==> src/rtl/cla_seq_adder.sv <==
// ---------------------------------------------------------------------------
// cla_seq_adder
//   Area-reduced add/sub path for the ALU. A single 4-bit carry-lookahead
//   slice is reused over the operands, one nibble per clock, LS nibble first.
//   The slice carry-out is registered and becomes the next pass's carry-in.
//   Latency is WIDTH/4 cycles of RUN plus one DONE cycle.
//
// Ports
//   clk    in   clock, rising edge
//   rst    in   synchronous active-high reset (beats start)
//   start  in   request, sampled only in IDLE
//   a, b   in   WIDTH-bit operands, captured on the accepting edge
//   cin    in   carry-in for add, ignored for subtract
//   sub    in   1 = a - b
//   busy   out  high while nibbles are being processed
//   done   out  one-cycle pulse, result valid
//   sum    out  WIDTH-bit result, held until the next accepted start
//   cout   out  carry out of MSB (subtract: 1 = no borrow)
//   ovf    out  signed overflow (C3 ^ C4 of the last nibble pass)
// ---------------------------------------------------------------------------

// 4-bit lookahead group: flat two-level carries off generate/propagate.
module cla4_slice (
    input  logic [3:0] a,
    input  logic [3:0] b,
    input  logic       c,
    output logic [3:0] s,
    output logic       c3,
    output logic       c4
);
    logic [3:0] g;
    logic [3:0] p;
    logic       c1;
    logic       c2;

    always_comb begin
        g  = a & b;
        p  = a ^ b;
        c1 = g[0] | (p[0] & c);
        c2 = g[1] | (p[1] & g[0]) | (p[1] & p[0] & c);
        c3 = g[2] | (p[2] & g[1]) | (p[2] & p[1] & g[0]) | (p[2] & p[1] & p[0] & c);
        c4 = g[3] | (p[3] & g[2]) | (p[3] & p[2] & g[1]) | (p[3] & p[2] & p[1] & g[0])
           | (p[3] & p[2] & p[1] & p[0] & c);
        s  = p ^ {c3, c2, c1, c};
    end
endmodule

module cla_seq_adder #(
    parameter int WIDTH = 16
) (
    input  logic             clk,
    input  logic             rst,
    input  logic             start,
    input  logic [WIDTH-1:0] a,
    input  logic [WIDTH-1:0] b,
    input  logic             cin,
    input  logic             sub,
    output logic             busy,
    output logic             done,
    output logic [WIDTH-1:0] sum,
    output logic             cout,
    output logic             ovf
);
    localparam int N  = WIDTH / 4;
    localparam int KW = (N > 1) ? $clog2(N) : 1;

    typedef enum logic [1:0] {
        IDLE = 2'd0,
        RUN  = 2'd1,
        DONE = 2'd2
    } state_t;

    state_t           state;
    state_t           state_nxt;
    logic [WIDTH-1:0] a_q;
    logic [WIDTH-1:0] b_q;
    logic             c_q;
    logic [KW-1:0]    k_q;
    logic [3:0]       nib_s;
    logic             nib_c3;
    logic             nib_c4;
    logic             last;

    // Operand registers shift right by a nibble each pass, so the slice
    // always sees bits [3:0]; no wide operand mux is needed.
    cla4_slice u_slice (
        .a  (a_q[3:0]),
        .b  (b_q[3:0]),
        .c  (c_q),
        .s  (nib_s),
        .c3 (nib_c3),
        .c4 (nib_c4)
    );

    assign last = (k_q == KW'(N - 1));

    // State register
    always_ff @(posedge clk) begin
        if (rst) state <= IDLE;
        else     state <= state_nxt;
    end

    // Next state
    always_comb begin
        state_nxt = state;
        case (state)
            IDLE:    if (start) state_nxt = RUN;
            RUN:     if (last)  state_nxt = DONE;
            DONE:    state_nxt = IDLE;
            default: state_nxt = IDLE;
        endcase
    end

    // Outputs are decoded straight from the state register only.
    assign busy = (state == RUN);
    assign done = (state == DONE);

    // Datapath
    always_ff @(posedge clk) begin
        if (rst) begin
            a_q  <= '0;
            b_q  <= '0;
            c_q  <= 1'b0;
            k_q  <= '0;
            sum  <= '0;
            cout <= 1'b0;
            ovf  <= 1'b0;
        end else begin
            case (state)
                IDLE: begin
                    if (start) begin
                        a_q  <= a;
                        // Subtract as a + ~b + 1
                        b_q  <= sub ? ~b : b;
                        c_q  <= sub ? 1'b1 : cin;
                        k_q  <= '0;
                        sum  <= '0;
                        cout <= 1'b0;
                        ovf  <= 1'b0;
                    end
                end
                RUN: begin
                    sum[k_q*4 +: 4] <= nib_s;
                    a_q             <= a_q >> 4;
                    b_q             <= b_q >> 4;
                    c_q             <= nib_c4;
                    k_q             <= k_q + KW'(1);
                    if (last) begin
                        cout <= nib_c4;
                        ovf  <= nib_c3 ^ nib_c4;
                    end
                end
                default: ;
            endcase
        end
    end
endmodule

==> config.mk <==
export PLATFORM = asap7
export DESIGN_NAME = cla_seq_adder
export DESIGN_NICKNAME = d
export VERILOG_FILES = /design/src/rtl/cla_seq_adder.sv
export SDC_FILE = /design/constraint.sdc
export NUM_CORES = 1
export LEC_CHECK = 0
export BUFFER_PORTS_ARGS = -buffer_cell BUFx2_ASAP7_75t_R
export CAP_MARGIN = 20
export CORE_MARGIN = 3
export CORE_UTILIZATION = 55
export CORNER = WC
export DETAILED_ROUTE_END_ITERATION = 10
export GPL_TIMING_DRIVEN = 1
export PLACE_DENSITY = 0.79
export SYNTH_ARGS = -nofsm -noshare
export SYNTH_HDL_FRONTEND = slang
export SYNTH_SLANG_ARGS = --single-unit
==> constraint.sdc <==
# times in ps, capacitances in fF
create_clock -name clk -period 530 [get_ports clk]
set_input_delay 106 -clock clk [delete_from_list [all_inputs] [get_ports clk]]
set_output_delay 106 -clock clk [all_outputs]
set_load 2 [all_outputs]
* Word-level counts from Yosys, hierarchy flattened
Cells that the tools add are included.
** Storage, ports and cells
- Flip-flop bits (word level) :: 55
- Output and inout bits :: 20
** Cells by class
- Add/subtract/negate cells :: 2
- Equality and inequality tests :: 5
- Shift-type cells :: 2
- Muxes and demuxes :: 21
- Bitwise operators :: 31
- Reductions and logical operators :: 5
** Operator list (count)
- one-hot mux 16 bit (2 select lines) :: 3
- two-way mux 16 bit :: 4
- negator 4 -> 34 bit :: 1
- variable shift 4 x 34 -> 16 bit (first input constant) :: 1
- indexed part select 4 x 34 -> 16 bit :: 1
- bitwise AND 1 bit :: 16
- bitwise mux 16 bit :: 1
- inverter 16 bit :: 1
- bitwise OR 1 bit :: 10
- one-hot mux 2 bit (2 select lines) :: 2
- XOR 4 bit :: 2
- two-way mux 2 bit :: 3
- one-hot mux 1 bit (2 select lines) :: 3
- two-way mux 1 bit :: 5
- bitwise AND 4 bit :: 1
- == test 2 bit (second input constant) :: 2
- AND reduction 2 bit :: 2
- AND reduction 3 bit :: 1
- adder 2 x 1 -> 2 bit (second input constant) :: 1
- == test 2 x 1 -> 1 bit (second input constant) :: 1
- logical NOT 2 bit :: 1
- inequality test 2 x 1 -> 1 bit (second input constant) :: 1
- inequality test 2 bit (second input constant) :: 1
- nonzero test 2 bit :: 1
- XOR 1 bit :: 1

* Depth between registers and ports, before layout
Gate-level depths: netlist (run 1).
- Depth in word-level cells :: 9
- Gate-level depth with buffers :: 7
- Depth with buffers taken out :: 7

* Modules after synthesis
Synthesis (run 1) repeated with hierarchy kept, for this count alone.
** Unflattened totals
- Cell total of the unflattened synthesis :: 294
- Area, all modules :: 40.824 µm²
** Modules (own cells, without submodules)
- cla_seq_adder :: instances 1, cells an instance 276, area each 38.564 µm²
- cla4_slice :: instances 1, cells an instance 18, area each 2.260 µm²

* Least setup slack after synthesis (run 1)
No wires, ideal clock.
- Path type :: register to register
- Start :: register b_q[0]
- End :: register sum[13]
- Setup time :: 28.1 ps
- Arrival time :: 376.9 ps
- Data required time :: 501.9 ps
- Path slack :: 124.9 ps
- Cell stages (with the launch flop) :: 7
- Period minus slack after synthesis :: 405.1 ps
- Path through :: DFFHQNx1 FAx1 INVx1 FAx1 INVx1 OAI22x1 AND2x2
** Between the ends
- Cells in the longest elaborated chain, start to end :: 8
- Elaborated cells between the ends (all ways) :: 18
- Classes of those cells :: 1 x shift; 2 x mux; 15 x bitwise
** RTL lines
- start: declaration :: RTL line 76 : logic [WIDTH-1:0] b_q;
- start signal: assignment :: RTL line 134 : b_q <= sub ? ~b : b;
- start signal: assignment :: RTL line 145 : b_q <= b_q >> 4;
- bitwise AND 4 bit or XOR 4 bit (tied branches) :: RTL line 37, 38
- bitwise AND 1 bit (on tied branches) :: RTL line 40, 41
- bitwise OR 1 bit (tied with other cells) :: RTL line 40 : c2 = g[1] | (p[1] & g[0]) | (p[1] & p[0] & c);
- bitwise OR 1 bit (on tied branches) :: RTL line 40, 41
- XOR 4 bit (*) :: RTL line 44 : s = p ^ {c3, c2, c1, c};
- indexed part select 4 x 34 -> 16 bit (*) :: RTL line 143 : sum[k_q*4 +: 4] <= nib_s;
- bitwise mux 16 bit (*) :: RTL line 143
- one-hot mux 16 bit (2 select lines) (*) :: RTL line 129 : case (state)
- end signal: indexed assignment :: RTL line 143
- end: declaration :: RTL line 60 : output logic [WIDTH-1:0] sum,
Mark *: on every way between the ends. The rest lies on a longest branch, timed or not.
A chain may end at the register's enable or synchronous reset.

* Final worst setup path (run 1)
- Start :: register state[0]
- End :: output busy
** Between the ends
- Cells in the longest elaborated chain, start to end :: 1
** RTL lines
- start: declaration :: RTL line 73 : state_t state;
- start signal: assignment :: RTL line 100 : else state <= state_nxt;
- == test 2 x 1 -> 1 bit :: RTL line 115 : assign busy = (state == RUN);
- end: declaration :: RTL line 58 : output logic busy,
No other way between the ends.

==> results of run 1 <==
-- power by group --
part / switching [mW] / internal [mW]
clock network: 0.0297 / 0.0301
logic: 0.0275 / 0.0281
registers: 0.00579 / 0.105
total: 0.0630 / 0.163
-- cells in the mapped netlist, drive strengths merged --
library cell / count / share of area, %
AND2: 23 / 4.7
AO22: 9 / 2.7
XNOR2: 21 / 7.7
AND5: 1 / 0.26
OR3: 10 / 2.0
AOI21: 18 / 4.7
AO32: 2 / 0.53
NOR2: 7 / 1.5
OA31: 2 / 0.99
XOR2: 1 / 0.36
MAJ: 2 / 0.59
AND4: 7 / 1.6
OR2: 2 / 0.39
BUF: 31 / 5.8
OR4: 2 / 0.46
AO221: 3 / 0.99
NAND2: 21 / 4.4
DFFHQN: 55 / 36
OA211: 14 / 3.7
AND3: 15 / 3.0
INV: 35 / 3.6
OA21: 3 / 0.69
FA: 2 / 0.92
AO21: 27 / 5.3
OAI22: 7 / 2.3
AOI211: 12 / 4.7
-- registers in the layout, summed over array words and instances (netlist names) --
signal  count
ovf         1
c_q         1
state       2
cout        1
sum        16
b_q        16
a_q        16
k_q         2
-- cell type report --
cell class,instances,share of cell area (%)
Inverter,35,3.20
Multi-Input combinational cell,211,48.7
Timing Repair Buffer,66,9.92
Tap cell,64,3.76
Sequential cell,55,32.3
Clock buffer,8,2.17
-- cell families (layout without fill, tap and decap cells) --
logic type	count (synthesis)	in the layout	synth area share, %
AO/OA/AOI/OAI	97	97	26.7
buffers and inverters	66	109	9.37
adder cells (fa/ha/maj)	4	4	1.51
AND/OR/NAND/NOR	88	88	18.3
XOR/XNOR	22	22	8.05
flip-flops	55	55	36.1
-- placed cells by master, fill, tap and decap left out, drive strengths merged --
master	Yosys	routed
NAND2	21	21
OR2	2	2
AOI21	18	18
AND4	7	7
OR3	10	10
AO32	2	2
OAI22	7	7
OR4	2	2
OA21	3	3
AO22	9	9
DFFHQN	55	55
FA	2	2
AND3	15	15
AO21	27	27
AND2	23	23
OA211	14	14
INV	35	35
MAJ	2	2
BUF	31	74
AOI211	12	12
AND5	1	1
XNOR2	21	21
XOR2	1	1
AO221	3	3
NOR2	7	7
OA31	2	2
-- worst paths after layout --
path | from | end | slack [ps]
setup / recovery | state[0] | busy | 49
hold / removal | a[12] | a_q[12] | 63
setup reg to reg | state[0] | sum[7] | 59
hold reg to reg | a_q[5] | a_q[5] | 81
-- metal layers --
layer  vias to the layer above  part of all wire [%]  global-route usage [%]
M2                        1545                    39                    10.1
M5                           0                   6.7                    2.04
M4                          38                    13                    2.94
M1                        1204                     -                       -
M3                         147                    42                    7.86
M6                           0                     0                       0
M7                           -                     0                       0
-- critical path: stages (launching register included) --
cell and delay, ps:
DFFHQNx1 115, INVx2 60, NAND2x2 50, INVx4 21, BUFx2 37
-- timing repair --
action / CTS / global route
hold buffers: 0 / 0
setup buffers: 0 / 2
endpoints found under the setup margin: 0 / 1
hold endpoints to repair: 0 / 0
==> results.cfg, run 1 <==
[clock_tree]
cts_num_sinks = 55
clk_latency_ps = 89
clock_path_buffers = 2
ctsResizeCount = 0
cts_tree = built
cts_made_buffers = 5
htreeDepth = 2
cts-root-buf = BUFx2
cts.reportedPaths.clkPinSlew_ps = 78

[critical_path]
cp_max_fo = 20
crit_path_start_kind = register
required_ps = 424
critPathArrivalTime_ps = 375
endpoint_kind = primary output
rr_worst_depth = 7
criticalPathCategory = reg -> out

[floorplan]
fp.dieArea_um2 = 224
die_y_um = 15.0
dieWidth_um = 15.0
coreArea_um2 = 77.0
start_util_pct = 57.6
pin_count = 57
std_cell_rows = 32

[worst_hold_path]
hp-class = in -> reg
whs_path_depth = 3

[power]
power_density_nw_per_um2 = 4570
irDropWorstVdd_uv = 2000
leakagePower_nw = 569
total_power_mw = 0.227

[sta]
tightest_slew_ps = 220
tns_ps = 0
whs_ps = 63.1
period_needed_ps = 481
max_freq_ghz = 2.08
setup_viol = 0
hold_violations = 0
drv_slew = 0
finalClockSkew_ps = 12.0
worst_slack_ps = 49.3
rsz0062_at_grt = no
layout_worst_path_cycle_share_pct = 90.7
relSlewSlack_pct = 31.2

[run_status]
outcome = finished, final reports clean

[detailed_routing]
drt-vias-per-instance = 6.68
wl_m4_um = 111
ant_nets = 0
wl_um = 864
first_pass_iters = 3
drtIter0Drc = 67
wl_per_cell_um = 1.97
wl_m3_um = 360
m2_length_um = 335
vias = 2934
drc_errors = 0

[grt]
grt_pass1_vias = 2787
grt_usage_pct = 4.65
grt_max_degree = 34
grt_pass1_wl_um = 1390
overflow = 0

[place]
dp_slack_ps = 103
dp.cells = 429
hpwl_um = 678
gp_congestion = 0.530
numPortBuffers = 56
dpl-instance-area_um2 = 48.5

[yosys]
synth_cell_types = 37
syn_avg_cell_area_um2 = 0.134
syn_inst = 332
ys_ff_latch = 55
synth.net_count = 371
synthesis.area_um2 = 44.4
ys_seq_area_share_pct = 36.1
ys_warn_count = 1

[finish]
fin_nets = 413
fill_cells = 432
finish.instance_area_um2 = 49.7
final_util_pct = 64.5
syn_to_final_growth_pct = 12.0
antennaDiodeCount = 0
seqCellArea_um2 = 16.0
multi_input_area_um2 = 24.2
final_cell_count_no_fill = 439
drive_gt1_share_pct = 39.2

[run]
drv_cap = 0
Note: power is estimated with default switching activity, not from simulation.
==> run 2: changes to the inputs <==
--- a/config.mk
+++ b/config.mk
@@ -7,7 +7,7 @@
 export LEC_CHECK = 0
 export BUFFER_PORTS_ARGS = -buffer_cell BUFx2_ASAP7_75t_R
 export CAP_MARGIN = 20
-export CORE_MARGIN = 3
+export CORE_MARGIN = 1.2
 export CORE_UTILIZATION = 55
 export CORNER = WC
 export DETAILED_ROUTE_END_ITERATION = 10
==> results.cfg, run 2 (synthesis gave the netlist of run 1 again) <==
[place]
numPortBuffers = 56
gp_congestion = 0.562
hpwl_um = 579
dp.cells = 429
dpl-instance-area_um2 = 48.4

[finish]
finish.instance_area_um2 = 49.4
syn_to_final_growth_pct = 11.2
final_util_pct = 64.1
layout_common_cells = 69 x BUFx2, 55 x DFFHQNx1, 33 x INVx1
antennaDiodeCount = 0
fin_nets = 414
fill_cells = 427
final_cell_count_no_fill = 440
drive_gt1_share_pct = 39.1
final_common_cell = BUFx2
reg_top3 = a_q (16), b_q (16), sum (16)

[power]
p_clk_share_pct = 20.5
leakagePower_nw = 559
total_power_mw = 0.211
pwr-share-seq_pct = 52.7
power_density_nw_per_um2 = 4270
p_sw_share_pct = 29.7
irDropWorstVdd_uv = 1280
p_sw_mw = 0.0626
p_int_mw = 0.148
comb_power_share_pct = 26.8

[clock_tree]
hold_buffers = 0
ctsResizeCount = 0
cts.reportedPaths.clkPinSlew_ps = 70
clock_path_buffers = 2
cts_made_buffers = 5
cts_num_sinks = 55
cts_tree = built
cts-root-buf = BUFx2
clk_latency_ps = 88
htreeDepth = 2

[critical_path]
cp_max_fo = 14
criticalPathCategory = reg -> out
required_ps = 424
reg2reg_from = state[0]
critPathArrivalTime_ps = 389
crit_path_start_kind = register
endpoint_kind = primary output
crit_path_start = state[1]

[grt]
top_usage_layer = M2
use_m4_pct = 2.73
grt_usage_pct = 7.63
grt_use_m3_pct = 14.6
gr-usage-m2_pct = 17.6
grt_pass1_vias = 2917
grt_max_degree = 34
overflow = 0
grt_pass1_wl_um = 1280

[detailed_routing]
drtIter0Drc = 96
first_pass_iters = 4
drt-vias-per-instance = 6.88
wl_um = 789
drc_errors = 0
wl_per_cell_um = 1.79
vias = 3028
ant_nets = 0

[floorplan]
die_y_um = 11.4
start_util_pct = 57.6
coreArea_um2 = 77.0
fp.dieArea_um2 = 130
dieWidth_um = 11.4
pin_count = 57
std_cell_rows = 32

[sta]
layout_worst_path_cycle_share_pct = 93.5
tightest_slew_ps = 219
max_freq_ghz = 2.02
period_needed_ps = 495
tns_ps = 0
drv_slew = 0
hold_violations = 0
setup_viol = 0
relSlewSlack_pct = 31.6
finalClockSkew_ps = 9.90
rsz0062_at_grt = no

[run]
drv_cap = 0

[run_status]
outcome = finished, final reports clean

[worst_hold_path]
worstHoldStart = a[13]
hp-class = in -> reg
==> run 2: power by group through the flow <==
stage / clock network, mW / logic (mW) / registers [mW]
floorplan: 0 / 0.0482 / 0.114
global placement: 0 / 0.0554 / 0.115
detailed placement: 0 / 0.0558 / 0.115
CTS: 0.0437 / 0.0562 / 0.111
global route: 0.0459 / 0.0593 / 0.112
finish: 0.0432 / 0.0564 / 0.111
==> run 2: final cells by class <==
type	count	area, µm²	share of cell area (%)
inverters	35	1.59	3.22
multi-input cells	212	24.3	49.2
flip-flops and latches	55	16.0	32.5
repair buffers	66	4.91	9.96
well taps	64	1.87	3.78
clock buffers	8	0.671	1.36
==> run 2: what timing repair did <==
item,CTS,global route
setup endpoints to repair,1,1
gates cloned,1,0
setup buffers,0,2
pin swaps,1,0
==> run 2: critical path: stages, from the launching register on <==
cell and delay (ps):
DFFHQNx1 164, INVx1 56, AND2x2 48, BUFx2 34
==> run 2: through the flow <==
step	setup slack [ps]	hold WS, ps
after floorplan	125	81.0
after global placement	101	83.7
after detailed placement	91.5	83.9
after CTS	12.3	63.3
after global routing	18.4	58.6
final	34.6	66.2
==> run 2: worst paths after layout <==
path	depth (start not counted)	end	slack [ps]
max	3	done	35
min reg2reg	1	a_q[6]	82
max reg2reg	7	a_q[9]	65
min	3	a_q[13]	66
==> run 2: routing by layer <==
metal / wire (µm) / vias to the layer above / part of all wire, %
M1: - / 1205 / -
M2: 302 / 1630 / 38
M3: 373 / 163 / 47
M4: 87 / 30 / 11
M5: 25 / 0 / 3.2
M6: 0 / 0 / 0
M7: 0 / - / 0
==> run 3: changes to the inputs <==
--- a/config.mk
+++ b/config.mk
@@ -8,11 +8,11 @@
 export BUFFER_PORTS_ARGS = -buffer_cell BUFx2_ASAP7_75t_R
 export CAP_MARGIN = 20
 export CORE_MARGIN = 1.2
-export CORE_UTILIZATION = 55
+export CORE_UTILIZATION = 57
 export CORNER = WC
 export DETAILED_ROUTE_END_ITERATION = 10
 export GPL_TIMING_DRIVEN = 1
-export PLACE_DENSITY = 0.79
+export PLACE_DENSITY = 0.82
 export SYNTH_ARGS = -nofsm -noshare
 export SYNTH_HDL_FRONTEND = slang
 export SYNTH_SLANG_ARGS = --single-unit
==> results.cfg, run 3 (synthesis gave the netlist of run 1 again) <==
[run_status]
outcome = finished, final reports clean

[detailed_routing]
vias = 2986
ant_nets = 0
wl_um = 765
first_pass_iters = 4
drc_errors = 0
drtIter0Drc = 73
drt-vias-per-instance = 6.82
wl_per_cell_um = 1.75

[sta]
rsz0062_at_grt = no
tightest_slew_ps = 212
tns_ps = 0
max_freq_ghz = 2.12
setup_viol = 0
hold_violations = 0
finalClockSkew_ps = 10.3
relSlewSlack_pct = 33.9
worst_slack_ps = 58.2
drv_slew = 0
period_needed_ps = 472
layout_worst_path_cycle_share_pct = 89.0

[critical_path]
regToRegSetupSlack_ps = 70
cp_max_fo = 20
timing.rr.end = a_q[7]
reg2reg_from = state[0]
endpoint_kind = primary output
critPathArrivalTime_ps = 366
criticalPathCategory = reg -> out
required_ps = 424
crit_path_start_kind = register
rr_worst_depth = 7

[run]
drv_cap = 0

[finish]
drive_gt1_share_pct = 39.0
final_cell_count_no_fill = 438
reg_top3 = a_q (16), b_q (16), sum (16)
seqCellArea_um2 = 16.0
antennaDiodeCount = 0
multi_input_area_um2 = 24.2
finish.instance_area_um2 = 49.6
layout_common_cells = 66 x BUFx2, 55 x DFFHQNx1, 33 x INVx1
final_common_cell = BUFx2
syn_to_final_growth_pct = 11.7
fill_cells = 424
fin_nets = 412

[power]
leakagePower_nw = 567
comb_power_share_pct = 24.8
irDropWorstVdd_uv = 1960
p_sw_share_pct = 28.5
power_density_nw_per_um2 = 4560
p_sw_mw = 0.0643
p_int_mw = 0.161
p_clk_share_pct = 26.0
pwr-share-seq_pct = 49.2
total_power_mw = 0.226

[clock_tree]
cts_made_buffers = 5
postCtsSetupBuffers = 1
cts-root-buf = BUFx2
cts_num_sinks = 55
hold_buffers = 0
clock_path_buffers = 2
ctsResizeCount = 0
htreeDepth = 2
cts_tree = built
cts.reportedPaths.clkPinSlew_ps = 79
clk_latency_ps = 91

[floorplan]
start_util_pct = 58.7
pin_count = 57
die_y_um = 11.2
fp.dieArea_um2 = 126
coreArea_um2 = 75.6
dieWidth_um = 11.2
std_cell_rows = 32

[worst_hold_path]
min_to = a_q[12]
hp-class = in -> reg
whs_path_depth = 3
worstHoldStart = a[12]

[grt]
grt_pass1_wl_um = 1260
grt_pass1_vias = 2901
grt_usage_pct = 7.57
grt_max_degree = 34
overflow = 0

[place]
numPortBuffers = 56
dp_slack_ps = 99.1
dp.cells = 429
hpwl_um = 568
gp_congestion = 0.569
dpl-instance-area_um2 = 48.4
-- run 3: changes by cell type in the layout (fill, tap and decap cells not counted) --
cell / delta
BUFx24: +1
BUFx2: -3
BUFx3: +1
NAND2x1: -1
-- run 3: per-layer routing --
layer / wire length, µm / global-route usage, % / part of all wire [%] / vias to the layer above
M6: 0 / 0 / 0 / 0
M1: - / - / - / 1201
M2: 301 / 17.4 / 39 / 1614
M3: 364 / 14.5 / 48 / 137
M7: 0 / 0 / 0 / -
M4: 67 / 2.28 / 8.8 / 34
M5: 32 / 2.76 / 4.2 / 0
-- run 3: through the flow --
stage,hold slack (ps),util [%]
final,59.9,65.6
after global routing,54.6,65.6
after CTS,59.7,65.6
after detailed placement,83.6,64.1
after global placement,84.5,64.1
after floorplan,81.0,-
-- run 3: power by group through the flow --
stage	combinational, mW	clock [mW]	sequential (mW)
global route	0.0589	0.0611	0.112
global placement	0.0551	0	0.115
CTS	0.0560	0.0589	0.111
detailed placement	0.0557	0	0.115
finish	0.0559	0.0588	0.111
floorplan	0.0482	0	0.114
-- run 3: how the worst max path moves through the flow --
stage          startpoint  endpoint  slack [ps]  cells past startpoint
6_report         state[0]      busy          58                      4
5_1_grt          state[0]      busy          41                      4
4_1_cts          state[0]      busy          59                      4
3_5_place_dp     state[0]    a_q[5]          99                      6
3_3_place_gp     state[0]   a_q[10]         110                      6
2_1_floorplan      b_q[0]   sum[13]         125                      6
-- run 3: cell type report --
class,count,area share [%]
multi-input cells,211,48.8
flip-flops and latches,55,32.4
repair buffers,65,9.79
well taps,64,3.76
inverters,35,3.21
clock buffers,8,2.09
-- run 3: worst max-delay path, stage by stage, from the launching register on --
cell and delay [ps]:
DFFHQNx1 115, INVx2 60, NAND2x2 46, INVx4 18, BUFx2 35
